==> src/rtl/i2c_bus_acq_pkg.sv <==
// i2c_bus_acq_pkg: state and error encodings shared by the bus-acquire controller
package i2c_bus_acq_pkg;
  typedef enum logic [2:0] {IDLE, WAIT_BUS, BUF_WAIT, OWNED, RELEASING} state_e;
  typedef enum logic [1:0] {ERR_NONE, ERR_TIMEOUT, ERR_ARB_LOST, ERR_BUS_ERR} err_e;
endpackage

==> src/rtl/i2c_bus_acquire_ctrl_if.sv <==
// i2c_bus_acquire_ctrl_if: transfer-engine / line-monitor signals of the bus-acquire controller
interface i2c_bus_acquire_ctrl_if #(parameter int CNT_W = 16);
  logic core_en, acq_req, rel_req, bus_busy, start_detected, stop_detected, arb_lost;
  logic [CNT_W-1:0] tbuf_cycles, timeout_cycles;
  logic detector_en, acq_grant, bus_owned, rel_done, acq_fail;
  logic [1:0] err_code;
  modport master(
    output core_en, acq_req, rel_req, bus_busy, start_detected, stop_detected, arb_lost,
           tbuf_cycles, timeout_cycles,
    input  detector_en, acq_grant, bus_owned, rel_done, acq_fail, err_code
  );
  modport slave(
    input  core_en, acq_req, rel_req, bus_busy, start_detected, stop_detected, arb_lost,
           tbuf_cycles, timeout_cycles,
    output detector_en, acq_grant, bus_owned, rel_done, acq_fail, err_code
  );
endinterface

==> src/rtl/bus_acq_timer.sv <==
// bus_acq_timer: saturating cycle counter with sync clear and equality compare
module bus_acq_timer #(parameter int CNT_W = 16) (
  input  logic             clk,
  input  logic             reset,
  input  logic             clr,
  input  logic             inc,
  input  logic [CNT_W-1:0] cmp,
  output logic             eq
);
  logic [CNT_W-1:0] cnt, cnt_d;
  assign cnt_d = clr ? '0 : (inc && !(&cnt)) ? cnt + 1'b1 : cnt;
  assign eq = cnt == cmp;
  dff #(.W(CNT_W)) u_cnt (.clk(clk), .reset(reset), .d(cnt_d), .q(cnt));
endmodule

==> src/rtl/dff.sv <==
// dff: W-bit register with synchronous active-high clear
module dff #(parameter int W = 1) (
  input  logic         clk,
  input  logic         reset,
  input  logic [W-1:0] d,
  output logic [W-1:0] q
);
  always_ff @(posedge clk) q <= reset ? '0 : d;
endmodule

==> src/rtl/i2c_bus_acquire_ctrl.sv <==
// i2c_bus_acquire_ctrl: grants the I2C bus after a tBUF free window, tracks release and errors
module i2c_bus_acquire_ctrl
  import i2c_bus_acq_pkg::*;
#(parameter int CNT_W = 16) (
  input logic clk,
  input logic reset,
  i2c_bus_acquire_ctrl_if.slave bus
);
  localparam logic [2:0] S_IDLE = IDLE;
  localparam logic [2:0] S_WAIT = WAIT_BUS;
  localparam logic [2:0] S_BUF  = BUF_WAIT;
  localparam logic [2:0] S_OWN  = OWNED;
  localparam logic [2:0] S_REL  = RELEASING;
  logic [2:0] st, nxt;
  logic [1:0] err_n;
  logic clr, inc, eq, tmo, done_n, fail_n;
  logic [CNT_W-1:0] cmp;
  // one counter serves both the tBUF window and the busy/release timeout
  assign cmp = st == S_BUF ? bus.tbuf_cycles : bus.timeout_cycles;
  assign tmo = eq && bus.timeout_cycles != '0;
  bus_acq_timer #(.CNT_W(CNT_W)) u_timer (
    .clk(clk), .reset(reset), .clr(clr), .inc(inc), .cmp(cmp), .eq(eq)
  );
  always_comb begin
    nxt = st;
    err_n = bus.err_code;
    clr = 1'b0;
    inc = 1'b0;
    done_n = 1'b0;
    fail_n = 1'b0;
    if (!bus.core_en) nxt = S_IDLE;
    else
      case (st)
        S_IDLE: if (bus.acq_req) begin nxt = S_WAIT; clr = 1'b1; err_n = ERR_NONE; end
        S_WAIT:
          if (!bus.bus_busy) begin nxt = S_BUF; clr = 1'b1; end
          else if (tmo) begin nxt = S_IDLE; fail_n = 1'b1; err_n = ERR_TIMEOUT; end
          else inc = 1'b1;
        S_BUF:
          if (bus.bus_busy || bus.start_detected) begin nxt = S_WAIT; clr = 1'b1; end
          else if (eq) nxt = S_OWN;
          else inc = 1'b1;
        S_OWN:
          if (bus.arb_lost) begin nxt = S_IDLE; fail_n = 1'b1; err_n = ERR_ARB_LOST; end
          else if (bus.stop_detected) begin nxt = S_IDLE; fail_n = 1'b1; err_n = ERR_BUS_ERR; end
          else if (bus.rel_req) begin nxt = S_REL; clr = 1'b1; end
        S_REL:
          if (bus.stop_detected) begin nxt = S_IDLE; done_n = 1'b1; end
          else if (tmo) begin nxt = S_IDLE; fail_n = 1'b1; err_n = ERR_TIMEOUT; end
          else inc = 1'b1;
        default: nxt = S_IDLE;
      endcase
  end
  always_ff @(posedge clk)
    if (reset) begin
      st <= S_IDLE;
      bus.detector_en <= 1'b0;
      bus.acq_grant <= 1'b0;
      bus.bus_owned <= 1'b0;
      bus.rel_done <= 1'b0;
      bus.acq_fail <= 1'b0;
      bus.err_code <= ERR_NONE;
    end else begin
      st <= nxt;
      bus.detector_en <= bus.core_en;
      bus.acq_grant <= st == S_BUF && nxt == S_OWN;
      bus.bus_owned <= nxt == S_OWN || nxt == S_REL;
      bus.rel_done <= done_n;
      bus.acq_fail <= fail_n;
      bus.err_code <= err_n;
    end
endmodule

==> src/flat_wrapper.sv <==
// flat-port wrapper written by rule: the top's interface ports become plain ports
module i2c_bus_acquire_ctrl_flat import i2c_bus_acq_pkg::*;
#(parameter int CNT_W = 16)
  (clk, reset, bus_core_en, bus_acq_req, bus_rel_req, bus_bus_busy, bus_start_detected, bus_stop_detected, bus_arb_lost, bus_tbuf_cycles, bus_timeout_cycles, bus_detector_en, bus_acq_grant, bus_bus_owned, bus_rel_done, bus_acq_fail, bus_err_code);
  i2c_bus_acquire_ctrl_if #(.CNT_W(CNT_W)) bus_i ();
  input logic clk;
  input logic reset;
  input wire logic [$bits(bus_i.core_en)-1:0] bus_core_en;
  input wire logic [$bits(bus_i.acq_req)-1:0] bus_acq_req;
  input wire logic [$bits(bus_i.rel_req)-1:0] bus_rel_req;
  input wire logic [$bits(bus_i.bus_busy)-1:0] bus_bus_busy;
  input wire logic [$bits(bus_i.start_detected)-1:0] bus_start_detected;
  input wire logic [$bits(bus_i.stop_detected)-1:0] bus_stop_detected;
  input wire logic [$bits(bus_i.arb_lost)-1:0] bus_arb_lost;
  input wire logic [$bits(bus_i.tbuf_cycles)-1:0] bus_tbuf_cycles;
  input wire logic [$bits(bus_i.timeout_cycles)-1:0] bus_timeout_cycles;
  output wire logic [$bits(bus_i.detector_en)-1:0] bus_detector_en;
  output wire logic [$bits(bus_i.acq_grant)-1:0] bus_acq_grant;
  output wire logic [$bits(bus_i.bus_owned)-1:0] bus_bus_owned;
  output wire logic [$bits(bus_i.rel_done)-1:0] bus_rel_done;
  output wire logic [$bits(bus_i.acq_fail)-1:0] bus_acq_fail;
  output wire logic [$bits(bus_i.err_code)-1:0] bus_err_code;
  assign bus_i.core_en = bus_core_en;
  assign bus_i.acq_req = bus_acq_req;
  assign bus_i.rel_req = bus_rel_req;
  assign bus_i.bus_busy = bus_bus_busy;
  assign bus_i.start_detected = bus_start_detected;
  assign bus_i.stop_detected = bus_stop_detected;
  assign bus_i.arb_lost = bus_arb_lost;
  assign bus_i.tbuf_cycles = bus_tbuf_cycles;
  assign bus_i.timeout_cycles = bus_timeout_cycles;
  assign bus_detector_en = bus_i.detector_en;
  assign bus_acq_grant = bus_i.acq_grant;
  assign bus_bus_owned = bus_i.bus_owned;
  assign bus_rel_done = bus_i.rel_done;
  assign bus_acq_fail = bus_i.acq_fail;
  assign bus_err_code = bus_i.err_code;
  i2c_bus_acquire_ctrl #(.CNT_W(CNT_W)) u_core (.clk(clk), .reset(reset), .bus(bus_i));
endmodule
==> config.mk <==
export PLATFORM = asap7
export DESIGN_NAME = i2c_bus_acquire_ctrl_flat
export DESIGN_NICKNAME = d
export VERILOG_FILES = /design/src/rtl/i2c_bus_acq_pkg.sv /design/src/rtl/i2c_bus_acquire_ctrl_if.sv /design/src/rtl/bus_acq_timer.sv /design/src/rtl/dff.sv /design/src/rtl/i2c_bus_acquire_ctrl.sv /design/src/flat_wrapper.sv
export SDC_FILE = /design/constraint.sdc
export NUM_CORES = 1
export LEC_CHECK = 0
export BUFFER_PORTS_ARGS = -buffer_cell BUFx2_ASAP7_75t_R
export CAP_MARGIN = 40
export CELL_PAD_IN_SITES_DETAIL_PLACEMENT = 1
export CELL_PAD_IN_SITES_GLOBAL_PLACEMENT = 1
export CORE_MARGIN = 3
export CORE_UTILIZATION = 38
export CORNER = WC
export CTS_CLUSTER_SIZE = 12
export DETAILED_ROUTE_END_ITERATION = 16
export GPL_TIMING_DRIVEN = 0
export HOLD_SLACK_MARGIN = 2.0
export PLACE_DENSITY_LB_ADDON = 0.3
export RECOVER_POWER = 100
export SYNTH_ARGS = -nofsm -noshare
export SYNTH_HDL_FRONTEND = slang
export SYNTH_SLANG_ARGS = --single-unit
==> constraint.sdc <==
# times in ps, capacitances in fF
create_clock -name clk -period 660 [get_ports clk]
set_input_delay 132 -clock clk [delete_from_list [all_inputs] [get_ports clk]]
set_output_delay 132 -clock clk [all_outputs]
set_load 3 [all_outputs]
Word-level counts from Yosys, hierarchy flattened:

Index checks and enable logic that the tools add are counted.

* register bits: 26
* input port bits: 41
* word-level logic and storage cells: 76

* add/subtract/negate cells: 1
* eq/ne operators: 11
* muxes and demuxes: 40
* bitwise logic cells: 2
* reduce and logical (&&, ||, !) cells: 14

Operators by type and width (number)
* 2-to-1 mux 3 bit: 10
* 2-to-1 mux 1 bit: 18
* adder 16 x 1 -> 16 bit (second input constant): 1
* == test 16 bit: 1
* 2-to-1 mux 16 bit: 1
* AND reduction 16 bit: 1
* nonzero test 16 bit: 1
* one-hot mux 3 bit (5 select lines): 1
* 2-to-1 mux 2 bit: 6
* == test 3 x 2 -> 1 bit (second input constant): 3
* one-hot mux 2 bit (4 select lines): 1
* == test 3 bit (second input constant): 2
* inequality test 2 bit (second input constant): 3
* one-hot mux 1 bit (3 select lines): 2
* AND reduction 6 bit: 1
* one-hot mux 1 bit (4 select lines): 1
* nonzero test 4 bit: 1
* OR reduction 2 bit: 2
* == test 3 x 1 -> 1 bit (second input constant): 1
* logical AND 1 bit: 3
* zero test 3 bit: 1
* inequality test 3 bit (second input constant): 1
* OR reduction 3 bit: 1
* logical OR 1 bit: 2
* 2 further kinds: 3

Depth between registers and ports, before layout:

Gate-level depths: netlist of the first run.

* word-level depth: 10
* depth in mapped cells: 12
* depth with buffers taken out: 8

Cells and area by module:

A second synthesis of the first run with hierarchy kept.

* cells, all modules: 267
* area, all modules: 31.493 um^2

By module, submodules not included
* i2c_bus_acquire_ctrl: instances 1, cells each 123, area an instance 13.166 um^2, sequential area each 2.916 um^2
* bus_acq_timer: instances 1, cells each 94, area an instance 10.629 um^2, sequential area each 0.000 um^2
* dff: instances 1, cells each 50, area an instance 7.698 um^2, sequential area each 4.666 um^2

Least setup slack after synthesis of the first run:

Ideal clock, no wire load.

* path kind: reg-to-reg
* start point: reg u_core.u_timer.u_cnt.q[0]
* end point: reg u_core.u_timer.u_cnt.q[12]
* library setup time: 27.6 ps
* arrival time: 626.5 ps
* data required time: 632.4 ps
* setup slack: 6.0 ps
* stages on the path, launching flop included: 10
* buffers on the path: 2
* cells stage by stage: DFFHQNx1 > OR4x1 > OR4x1 > OR3x1 > OR5x1 > OR4x1 > BUFx3 > NAND3x1 > OA211x2 > BUFx2

* longest elaborated chain between the ends: 7
* elaborated cells between the ends (all ways): 13
* those cells by class: add/sub (1); eq/ne (1); mux (7); reduce/logical (4)

RTL lines
* start: declaration: line dff.sv:6 `output logic [W-1:0] q`
* start signal: assignment: line dff.sv:8 `always_ff @(posedge clk) q <= reset ? '0 : d;`
* == test 16 bit: line bus_acq_timer.sv:12 `assign eq = cnt == cmp;`
* logical AND 1 bit: line i2c_bus_acquire_ctrl.sv:20 `assign tmo = eq && bus.timeout_cycles != '0;`
* 2-to-1 mux 1 bit: line i2c_bus_acquire_ctrl.sv:37, i2c_bus_acquire_ctrl.sv:49
* 2-to-1 mux 1 bit, on equally long branches: line i2c_bus_acquire_ctrl.sv:48, i2c_bus_acquire_ctrl.sv:36
* one-hot mux 1 bit (3 select lines): line i2c_bus_acquire_ctrl.sv:33 `case (st)`
* 2-to-1 mux 1 bit: line i2c_bus_acquire_ctrl.sv:31 `if (!bus.core_en) nxt = S_IDLE;`
* logical AND 1 bit: line bus_acq_timer.sv:11 `assign cnt_d = clr ? '0 : (inc && !(&cnt)) ? cnt + 1'b1 : cnt;`

Parallel ways exist; a longest one is shown, timed or not.
A chain may end at the register's enable or synchronous reset.

Final worst setup path of the first run:

* start point: reg u_core.u_timer.u_cnt.q[0]
* end point: reg u_core.u_timer.u_cnt.q[4]

The elaborated chain is that of the path after synthesis.

==> qor.txt, run 1 <==
RUN STATUS
-------------------------------------------------------------------------------
Status ........................................................... complete, no violations

FINISH
-------------------------------------------------------------------------------
Number of nets in the final layout ...............................          425
Filler cell count ................................................          662
Fraction of final layout cells sized beyond drive strength 1 .....        41.3%
Footprint of the multi-input gates ...............................     21.4 um2
Number of diodes added for antenna fixing ........................            0
Synth-to-Final Area Change .......................................        20.3%
Area of all placed cells without fillers .........................     40.3 um2
Post-layout instance count excluding filler cells ................          449
Area of all sequential standard cells ............................     7.58 um2

FLOW RUN
-------------------------------------------------------------------------------
Max-Cap Viols ....................................................            0

WORST HOLD PATH
-------------------------------------------------------------------------------
Path type of the worst min-delay path ............................       in2reg
Hold endpoint .................................................... u_core.bus.rel_done
Critical hold path startpoint .................................... bus_stop_detected
Number of cells on the worst hold path ...........................            2

STA
-------------------------------------------------------------------------------
Total negative slack for setup checks ............................         0 ps
Final-report max-slew violation count ............................            0
Worst-Margin Slew ................................................      87.6 ps
Final period demand of the worst path ............................       647 ps
Number of endpoints with negative hold slack in the final report .            0
Final Worst Setup Slack ..........................................      12.9 ps
Worst Hold Slack .................................................      70.2 ps
Top achievable clock speed .......................................     1.55 GHz
Max-Slew Margin vs Limit .........................................        72.6%
RSZ-0062 raised after global routing .............................           no
Clk_skew .........................................................      7.61 ps
Crit share post-route ............................................        98.0%
Final setup vio count ............................................            0

ROUTING
-------------------------------------------------------------------------------
Drt drc ..........................................................            0
Routed vias ......................................................         3315
Routed wire length ...............................................      1.06 mm
Starting DRT DRC Count ...........................................           75
Post-DR wirelength/cell ..........................................      2.37 um
Routed Antenna Nets ..............................................            0
M2 WL ............................................................       426 um
Total length of routed M4 wires ..................................       101 um
Routed length on M3 ..............................................       475 um
Via-to-Cell Ratio ................................................         7.38
Detailed Routing Iterations Pass 1 ...............................            4

DIE
-------------------------------------------------------------------------------
Horiz. Die Dim ...................................................      15.4 um
Standard cell core area ..........................................     83.2 um2
DIE AREA .........................................................      237 um2
Number of core rows ..............................................           33
Ports ............................................................           48
Die Span Y .......................................................      15.4 um
Initial standard-cell utilization of the core ....................        40.2%

SETUP PATH
-------------------------------------------------------------------------------
Worst flop-to-flop path startpoint ............................... u_core.u_timer.u_cnt.q[0]
Critical-path maximum fanout .....................................           10
Number of cells on the worst reg-to-reg path .....................           10
Critical path required time ......................................       743 ps
Worst setup path class ...........................................      reg2reg
Kind of cell adding the most delay to the critical path .......... simple AND/OR/NAND/NOR gates
Sum of buffers and inverters on the critical path ................            2
Startpoint kind of the worst setup timing path ...................    flip-flop
Crit path arrival time ...........................................       730 ps
Crit-path max cell delay .........................................        97 ps
Critical Path Most Common Cell ................................... OR4x1_ASAP7_75t_R
Worst Setup End Kind .............................................    flip-flop
Cell-by-cell trace of the critical path .......................... OR4x1, OR4x1, OR3x1, OR5x1, OR4x1, BUFx6f, AND3x1, AO21x1, OA211x2, BUFx3
Worst-path cell with the longest stage delay ..................... DFFHQNx1_ASAP7_75t_R
Worst setup slack for register-to-register paths .................        13 ps
Endpoint of the most critical register-to-register path .......... u_core.u_timer.u_cnt.q[4]

POWER AND IR DROP
-------------------------------------------------------------------------------
Peak VDD IR ......................................................     0.602 mV
LEAKAGE ..........................................................       522 nW
Power density relative to cell area ..............................  1750 nW/um2

CLOCK TREE
-------------------------------------------------------------------------------
CTS Root Cell .................................................... BUFx2_ASAP7_75t_R
Inserted Clock Buffers ...........................................            3
Number of buffers added to fix hold violations after cts .........            0
Number of buffers on the longest clock path ......................            2
Worst skew pair latency ..........................................        77 ps
Deepest level of the CTS H-tree ..................................            1
TritonCTS Sinks ..................................................           26
Clk pin slew, worst setup/hold paths .............................        70 ps
Clock tree from TritonCTS ........................................        built

YOSYS
-------------------------------------------------------------------------------
Count of mapped cells out of synthesis ...........................          322
Count of distinct cell types in the synthesized netlist ..........           26
Mean area per synthesized cell ...................................    0.104 um2
Post-synthesis cell area .........................................     33.5 um2
Synth warn .......................................................            1
Share of synthesized area occupied by flip-flops and latches .....        22.6%
Syn_nets .........................................................          363
Number of flip-flops and latches in the synthesized netlist ......           26

GLOBAL ROUTING
-------------------------------------------------------------------------------
Maximum number of pins on one net before global-route repair .....           15
Vias in the first global route ...................................         3111
Total global-route track usage ...................................        5.26%
Final global-route overflow total ................................            0
Global-route wire length before repair ...........................      1.58 mm

PLACE
-------------------------------------------------------------------------------
Count of buffers inserted at the top-level ports .................           47
Worst setup timing slack at the placement stage ..................     -58.5 ps
Placed cell area .................................................     38.8 um2
GP Congestion ....................................................        0.567
Detailed placement HPWL ..........................................       871 um
Total placed cells including tap cells ...........................          435

[report_power, final]
part	total, mW	switching, mW	internal [mW]
Clock	0.0171	0.0113	0.00583
Sequential	0.0370	0.000128	0.0368
Combinational	0.0164	0.00797	0.00802
Total	0.0706	0.0194	0.0507
[cell families after synthesis]
group	share of synthesized area [%]
buffers and inverters	14.0
flip-flops	22.6
AO/OA/AOI/OAI	25.9
AND/OR/NAND/NOR	37.5
[cell usage in the layout, fill, tap and decap left out, types with 8 or more instances in the layout]
cell,count
AO21x1_ASAP7_75t_R,17
AND2x2_ASAP7_75t_R,12
NAND2x1_ASAP7_75t_R,10
AND5x1_ASAP7_75t_R,8
OA211x2_ASAP7_75t_R,38
AND3x1_ASAP7_75t_R,22
DFFHQNx1_ASAP7_75t_R,26
INVx1_ASAP7_75t_R,62
AND4x1_ASAP7_75t_R,31
OA21x2_ASAP7_75t_R,11
BUFx2_ASAP7_75t_R,78
OR4x1_ASAP7_75t_R,19
[state kept, by name, indices dropped and copies added (netlist names)]
| signal | flops |
|---|---|
| u_core.bus.err_code | 2 |
| u_core.bus.acq_fail | 1 |
| u_core.bus.detector_en | 1 |
| u_core.st | 3 |
| u_core.bus.bus_owned | 1 |
| u_core.bus.rel_done | 1 |
| u_core.bus.acq_grant | 1 |
| u_core.u_timer.u_cnt.q | 16 |
[metrics by stage]
step                      utilization, %  total power [mW]
after floorplan                        -            0.0487
after global placement              46.6            0.0545
after detailed placement            46.6            0.0547
after CTS                           48.0            0.0708
after global routing                48.4            0.0728
final                               48.4            0.0706
[worst register-to-register path: cells and delay by family, from the launching register on]
kind | cells | stage delay, ps
compound gates | 2 | 83
buf+inv | 2 | 77
flops | 1 | 97
simple gates | 6 | 397
[area by class of cell]
| type | instances | area share (%) |
|---|---|---|
| clock buffer | 4 | 0.833 |
| timing repair buffer | 57 | 10.5 |
| buffer | 26 | 5.10 |
| multi-input combinational | 207 | 53.0 |
| tap | 66 | 4.78 |
| inverter | 63 | 6.92 |
| sequential | 26 | 18.8 |
[cells in the mapped netlist]
| library cell | instances | area share [%] |
|---|---|---|
| AO31x2_ASAP7_75t_R | 1 | 0.70 |
| OA21x2_ASAP7_75t_R | 11 | 3.4 |
| DFFHQNx1_ASAP7_75t_R | 26 | 23 |
| AOI211x1_ASAP7_75t_R | 1 | 0.52 |
| AO221x1_ASAP7_75t_R | 1 | 0.44 |
| OA211x2_ASAP7_75t_R | 38 | 13 |
| OAI21x1_ASAP7_75t_R | 4 | 1.4 |
| NAND3x1_ASAP7_75t_R | 2 | 0.96 |
| AO22x1_ASAP7_75t_R | 1 | 0.39 |
| NOR2x1_ASAP7_75t_R | 7 | 1.8 |
| INVx1_ASAP7_75t_R | 63 | 8.2 |
| NOR3x1_ASAP7_75t_R | 1 | 0.48 |
| OR3x1_ASAP7_75t_R | 8 | 2.1 |
| NAND2x1_ASAP7_75t_R | 10 | 2.6 |
| AND3x1_ASAP7_75t_R | 22 | 5.7 |
| OR4x1_ASAP7_75t_R | 19 | 5.8 |
| AND4x1_ASAP7_75t_R | 31 | 9.5 |
| BUFx3_ASAP7_75t_R | 2 | 0.52 |
| OR2x2_ASAP7_75t_R | 6 | 1.6 |
| AO21x1_ASAP7_75t_R | 17 | 4.4 |
| AND5x1_ASAP7_75t_R | 8 | 2.8 |
| AOI21x1_ASAP7_75t_R | 3 | 1.0 |
| OR5x1_ASAP7_75t_R | 3 | 1.0 |
| AND2x2_ASAP7_75t_R | 12 | 3.1 |
| AO32x1_ASAP7_75t_R | 1 | 0.35 |
| BUFx2_ASAP7_75t_R | 24 | 5.2 |
[timing repair]
action | CTS | global route
gates resized for setup | 8 | 3
setup buffers | 7 | 3
gates cloned | 0 | 0
endpoints found under the setup margin | 15 | 9
pin swaps | 3 | 2
[worst max-delay path by stage]
stage	from	end	slack [ps]	depth (start not counted)
2_1_floorplan	u_core.u_timer.u_cnt.q[0]	u_core.u_timer.u_cnt.q[12]	6	9
4_1_cts	u_core.st[1]	u_core.u_timer.u_cnt.q[13]	9	11
6_report	u_core.u_timer.u_cnt.q[0]	u_core.u_timer.u_cnt.q[4]	13	10
3_3_place_gp	u_core.u_timer.u_cnt.q[0]	u_core.u_timer.u_cnt.q[12]	-56	9
5_1_grt	u_core.u_timer.u_cnt.q[0]	u_core.u_timer.u_cnt.q[4]	0.9	10
3_5_place_dp	u_core.u_timer.u_cnt.q[0]	u_core.u_timer.u_cnt.q[12]	-58	9
[layer usage]
metal	track usage [%]	vias to the layer above	part of all wire (%)
M1	-	1286	-
M2	12.3	1812	40
M3	9.94	184	45
M4	1.24	33	9.5
M5	1.93	0	5.6
M6	0	0	0
M7	0	-	0
No activity file was read; power rests on OpenSTA's default activity.
==> inputs of run 2 (changes only) <==
- CORE_UTILIZATION: 38 -> 25
==> run 2 against run 1 <==
Cell count is 3.6% higher. Worst hold slack better by 3.2 ps. Via count is 1.2% lower. Cell area is 1.2% higher. Clock-buffer cell count stayed put. Die area is 30% higher. Sequential power hardly changed. Global-route usage is 0.91 points lower. Register-to-register slack hardly changed. Non-clock buffer count stayed put. Worst setup slack better by 1.3 ps. Largest power group unchanged.
==> qor.txt, run 2 (synthesized netlist as in run 1, its figures left out) <==
RUN STATUS
-------------------------------------------------------------------------------
Status ........................................................... complete, no violations

POWER AND IR DROP
-------------------------------------------------------------------------------
Power density relative to cell area ..............................  1810 nW/um2   +3.1%
Switching Fraction ...............................................        26.8%   -0.63 points
Peak VDD IR ......................................................     0.515 mV   -15%
Relative contribution of sequential cells to total power .........        50.1%   -2.3 points
Overall Power ....................................................    0.0737 mW   +4.4%
Switching power summed over all nets .............................    0.0198 mW   +2.0%
Fraction of power consumed by the clock network ..................        27.4%   +3.1 points
Share of total power in combinational logic ......................        22.5%   -0.8 points
LEAKAGE ..........................................................       522 nW   about the same
Internal portion of total power ..................................    0.0534 mW   +5.4%

STA
-------------------------------------------------------------------------------
Crit share post-route ............................................        97.8%   -0.20 points
Final-report max-slew violation count ............................            0   unchanged
Final period demand of the worst path ............................       646 ps   -1.34 ps
Worst-Margin Slew ................................................      89.6 ps   +2.05 ps
Final setup vio count ............................................            0   unchanged
Clk_skew .........................................................      4.44 ps   -3.16 ps
RSZ-0062 raised after global routing .............................           no
Number of endpoints with negative hold slack in the final report .            0   unchanged
Top achievable clock speed .......................................     1.55 GHz   +0.21%
Max-Slew Margin vs Limit .........................................        72.0%   -0.64 points

ROUTING
-------------------------------------------------------------------------------
Routed vias ......................................................         3276   -1.2%
Drt drc ..........................................................            0   unchanged
Starting DRT DRC Count ...........................................           94   +25%
Routed Antenna Nets ..............................................            0   unchanged
Routed wire length ...............................................      1.14 mm   +7.0%
Via-to-Cell Ratio ................................................         7.05   -4.6%
Post-DR wirelength/cell ..........................................      2.44 um   +3.3%
Detailed Routing Iterations Pass 1 ...............................            4   unchanged

FINISH
-------------------------------------------------------------------------------
Area of all sequential standard cells ............................     7.58 um2   unchanged
Number of flip-flops under the largest register name .............           16   unchanged
Synth-to-Final Area Change .......................................        21.8%
Highest-count cells in the layout ignoring fill and taps ......... 75 x BUFx2_ASAP7_75t_R, 62 x INVx1_ASAP7_75t_R, 38 x OA211x2_ASAP7_75t_R
Regs by FF count ................................................. u_core.u_timer.u_cnt.q: 16 flops, u_core.st: 3 flops, u_core.bus.err_code: 2 flops
Fraction of final layout cells sized beyond drive strength 1 .....        41.3%   unchanged
Area of all placed cells without fillers .........................     40.8 um2   +1.2%
Register containing the most flip-flops in the final layout ...... u_core.u_timer.u_cnt.q
Filler cell count ................................................          818   +24%
Footprint of the multi-input gates ...............................     21.4 um2   unchanged
Most common cell after layout, fill and taps aside ............... BUFx2_ASAP7_75t_R
Number of nets in the final layout ...............................          425   unchanged
Number of diodes added for antenna fixing ........................            0   unchanged
Post-route core utilization ......................................        32.0%   -16 points

GLOBAL ROUTING
-------------------------------------------------------------------------------
Maximum number of pins on one net before global-route repair .....           15   unchanged
Global-route wire length before repair ...........................      1.68 mm   +6.0%
Final global-route overflow total ................................            0   unchanged
Total global-route track usage ...................................        4.35%   -0.91 points
Vias in the first global route ...................................         3149   +1.2%

SETUP PATH
-------------------------------------------------------------------------------
Crit path arrival time ...........................................       730 ps   about the same
Critical Path Most Common Cell ................................... OR4x1_ASAP7_75t_R
Cell-by-cell trace of the critical path .......................... OR4x1, OR4x1, OR3x1, OR5x1, OR4x1, BUFx3, AND5x1, AO21x1, OA211x2, BUFx2
Worst setup path class ...........................................      reg2reg
Worst setup slack for register-to-register paths .................        14 ps   about the same
Critical path required time ......................................       744 ps   about the same
Startpoint kind of the worst setup timing path ...................    flip-flop
Crit-path max cell delay .........................................        92 ps   -5 ps
Worst Setup End Kind .............................................    flip-flop
Worst-path cell with the longest stage delay ..................... DFFHQNx1_ASAP7_75t_R
Critical-path maximum fanout .....................................            5   -5

DIE
-------------------------------------------------------------------------------
Ports ............................................................           48   unchanged
Initial standard-cell utilization of the core ....................        26.3%   -14 points
Standard cell core area ..........................................      127 um2   +53%
Number of core rows ..............................................           41   +24%
Horiz. Die Dim ...................................................      17.6 um   +14%
Die Span Y .......................................................      17.6 um   +14%
DIE AREA .........................................................      309 um2   +30%

CLOCK TREE
-------------------------------------------------------------------------------
TritonCTS Sinks ..................................................           26   unchanged
Number of buffers on the longest clock path ......................            2   unchanged
Number of buffers added to fix hold violations after cts .........            0   unchanged
Inserted Clock Buffers ...........................................            3   unchanged
Worst skew pair latency ..........................................        80 ps   +3 ps
Clock tree from TritonCTS ........................................        built
CTS Root Cell .................................................... BUFx4_ASAP7_75t_R
Clk pin slew, worst setup/hold paths .............................        42 ps   -27 ps
Deepest level of the CTS H-tree ..................................            1   unchanged

WORST HOLD PATH
-------------------------------------------------------------------------------
Path type of the worst min-delay path ............................       in2reg

PLACE
-------------------------------------------------------------------------------
Detailed placement HPWL ..........................................       934 um   +7.3%
Placed cell area .................................................     39.3 um2   +1.2%
GP Congestion ....................................................        0.552   -2.8%
Count of buffers inserted at the top-level ports .................           47   unchanged

FLOW RUN
-------------------------------------------------------------------------------
Max-Cap Viols ....................................................            0   unchanged

-- run 2: changes by cell type in the layout (fill, tap and decap cells not counted) --
cell and change:
BUFx3_ASAP7_75t_R +1, BUFx4_ASAP7_75t_R +3, BUFx6f_ASAP7_75t_R -1, BUFx2_ASAP7_75t_R -3
-- run 2: power by group through the flow --
stage	sequential, mW	combinational, mW	clock [mW]
after global routing	0.0370	0.0174	0.0224
after global placement	0.0387	0.0161	0
final	0.0370	0.0166	0.0202
after detailed placement	0.0387	0.0162	0
after CTS	0.0369	0.0166	0.0209
after floorplan	0.0386	0.0100	0
-- run 2: layer usage --
metal	wire, um	part of all wire [%]	GRT usage [%]	up-vias
M7	0	0	0	-
M6	0	0	0	0
M5	92	8.1	2.52	2
M4	78	6.9	0.896	48
M3	495	44	8.08	178
M2	469	41	9.74	1761
M1	-	-	-	1287
-- run 2: critical path: cells and delay by family (launching register included) --
family / cells / cell delay [ps]
AND/OR/NAND/NOR: 6 / 402
AO/OA/AOI/OAI: 2 / 84
flip-flops: 1 / 92
buffers and inverters: 2 / 70
-- run 2: per-stage QoR --
stage                     hold WS, ps  setup TNS (ps)  instances  setup WS [ps]
after floorplan                  87.2               0        322           5.99
after global placement           99.9            -618        451          -72.8
after detailed placement          100            -537        451          -64.0
after CTS                        70.8               0        464           5.28
after global routing             67.6               0        465           2.02
final                            73.3               0        465           14.2
-- run 2: worst paths after layout --
path	depth (start not counted)	start	to
hold reg to reg	2	u_core.u_timer.u_cnt.q[0]	u_core.u_timer.u_cnt.q[0]
setup / recovery	10	u_core.u_timer.u_cnt.q[0]	u_core.u_timer.u_cnt.q[3]
hold / removal	2	bus_stop_detected	u_core.bus.rel_done
setup reg to reg	10	u_core.u_timer.u_cnt.q[0]	u_core.u_timer.u_cnt.q[3]
-- run 2: area by class of cell --
class,count,share of cell area [%]
clock buffer,4,1.04
multi-input combinational,207,52.4
timing repair buffer,57,10.2
sequential,26,18.6
tap,82,5.87
buffer,26,5.04
inverter,63,6.83
-- run 2: repair_timing --
item                                    4_1_cts  5_1_grt
endpoints found under the setup margin       16        6
pin swaps                                     3        2
gates resized for setup                       8        3
setup buffers                                 9        1
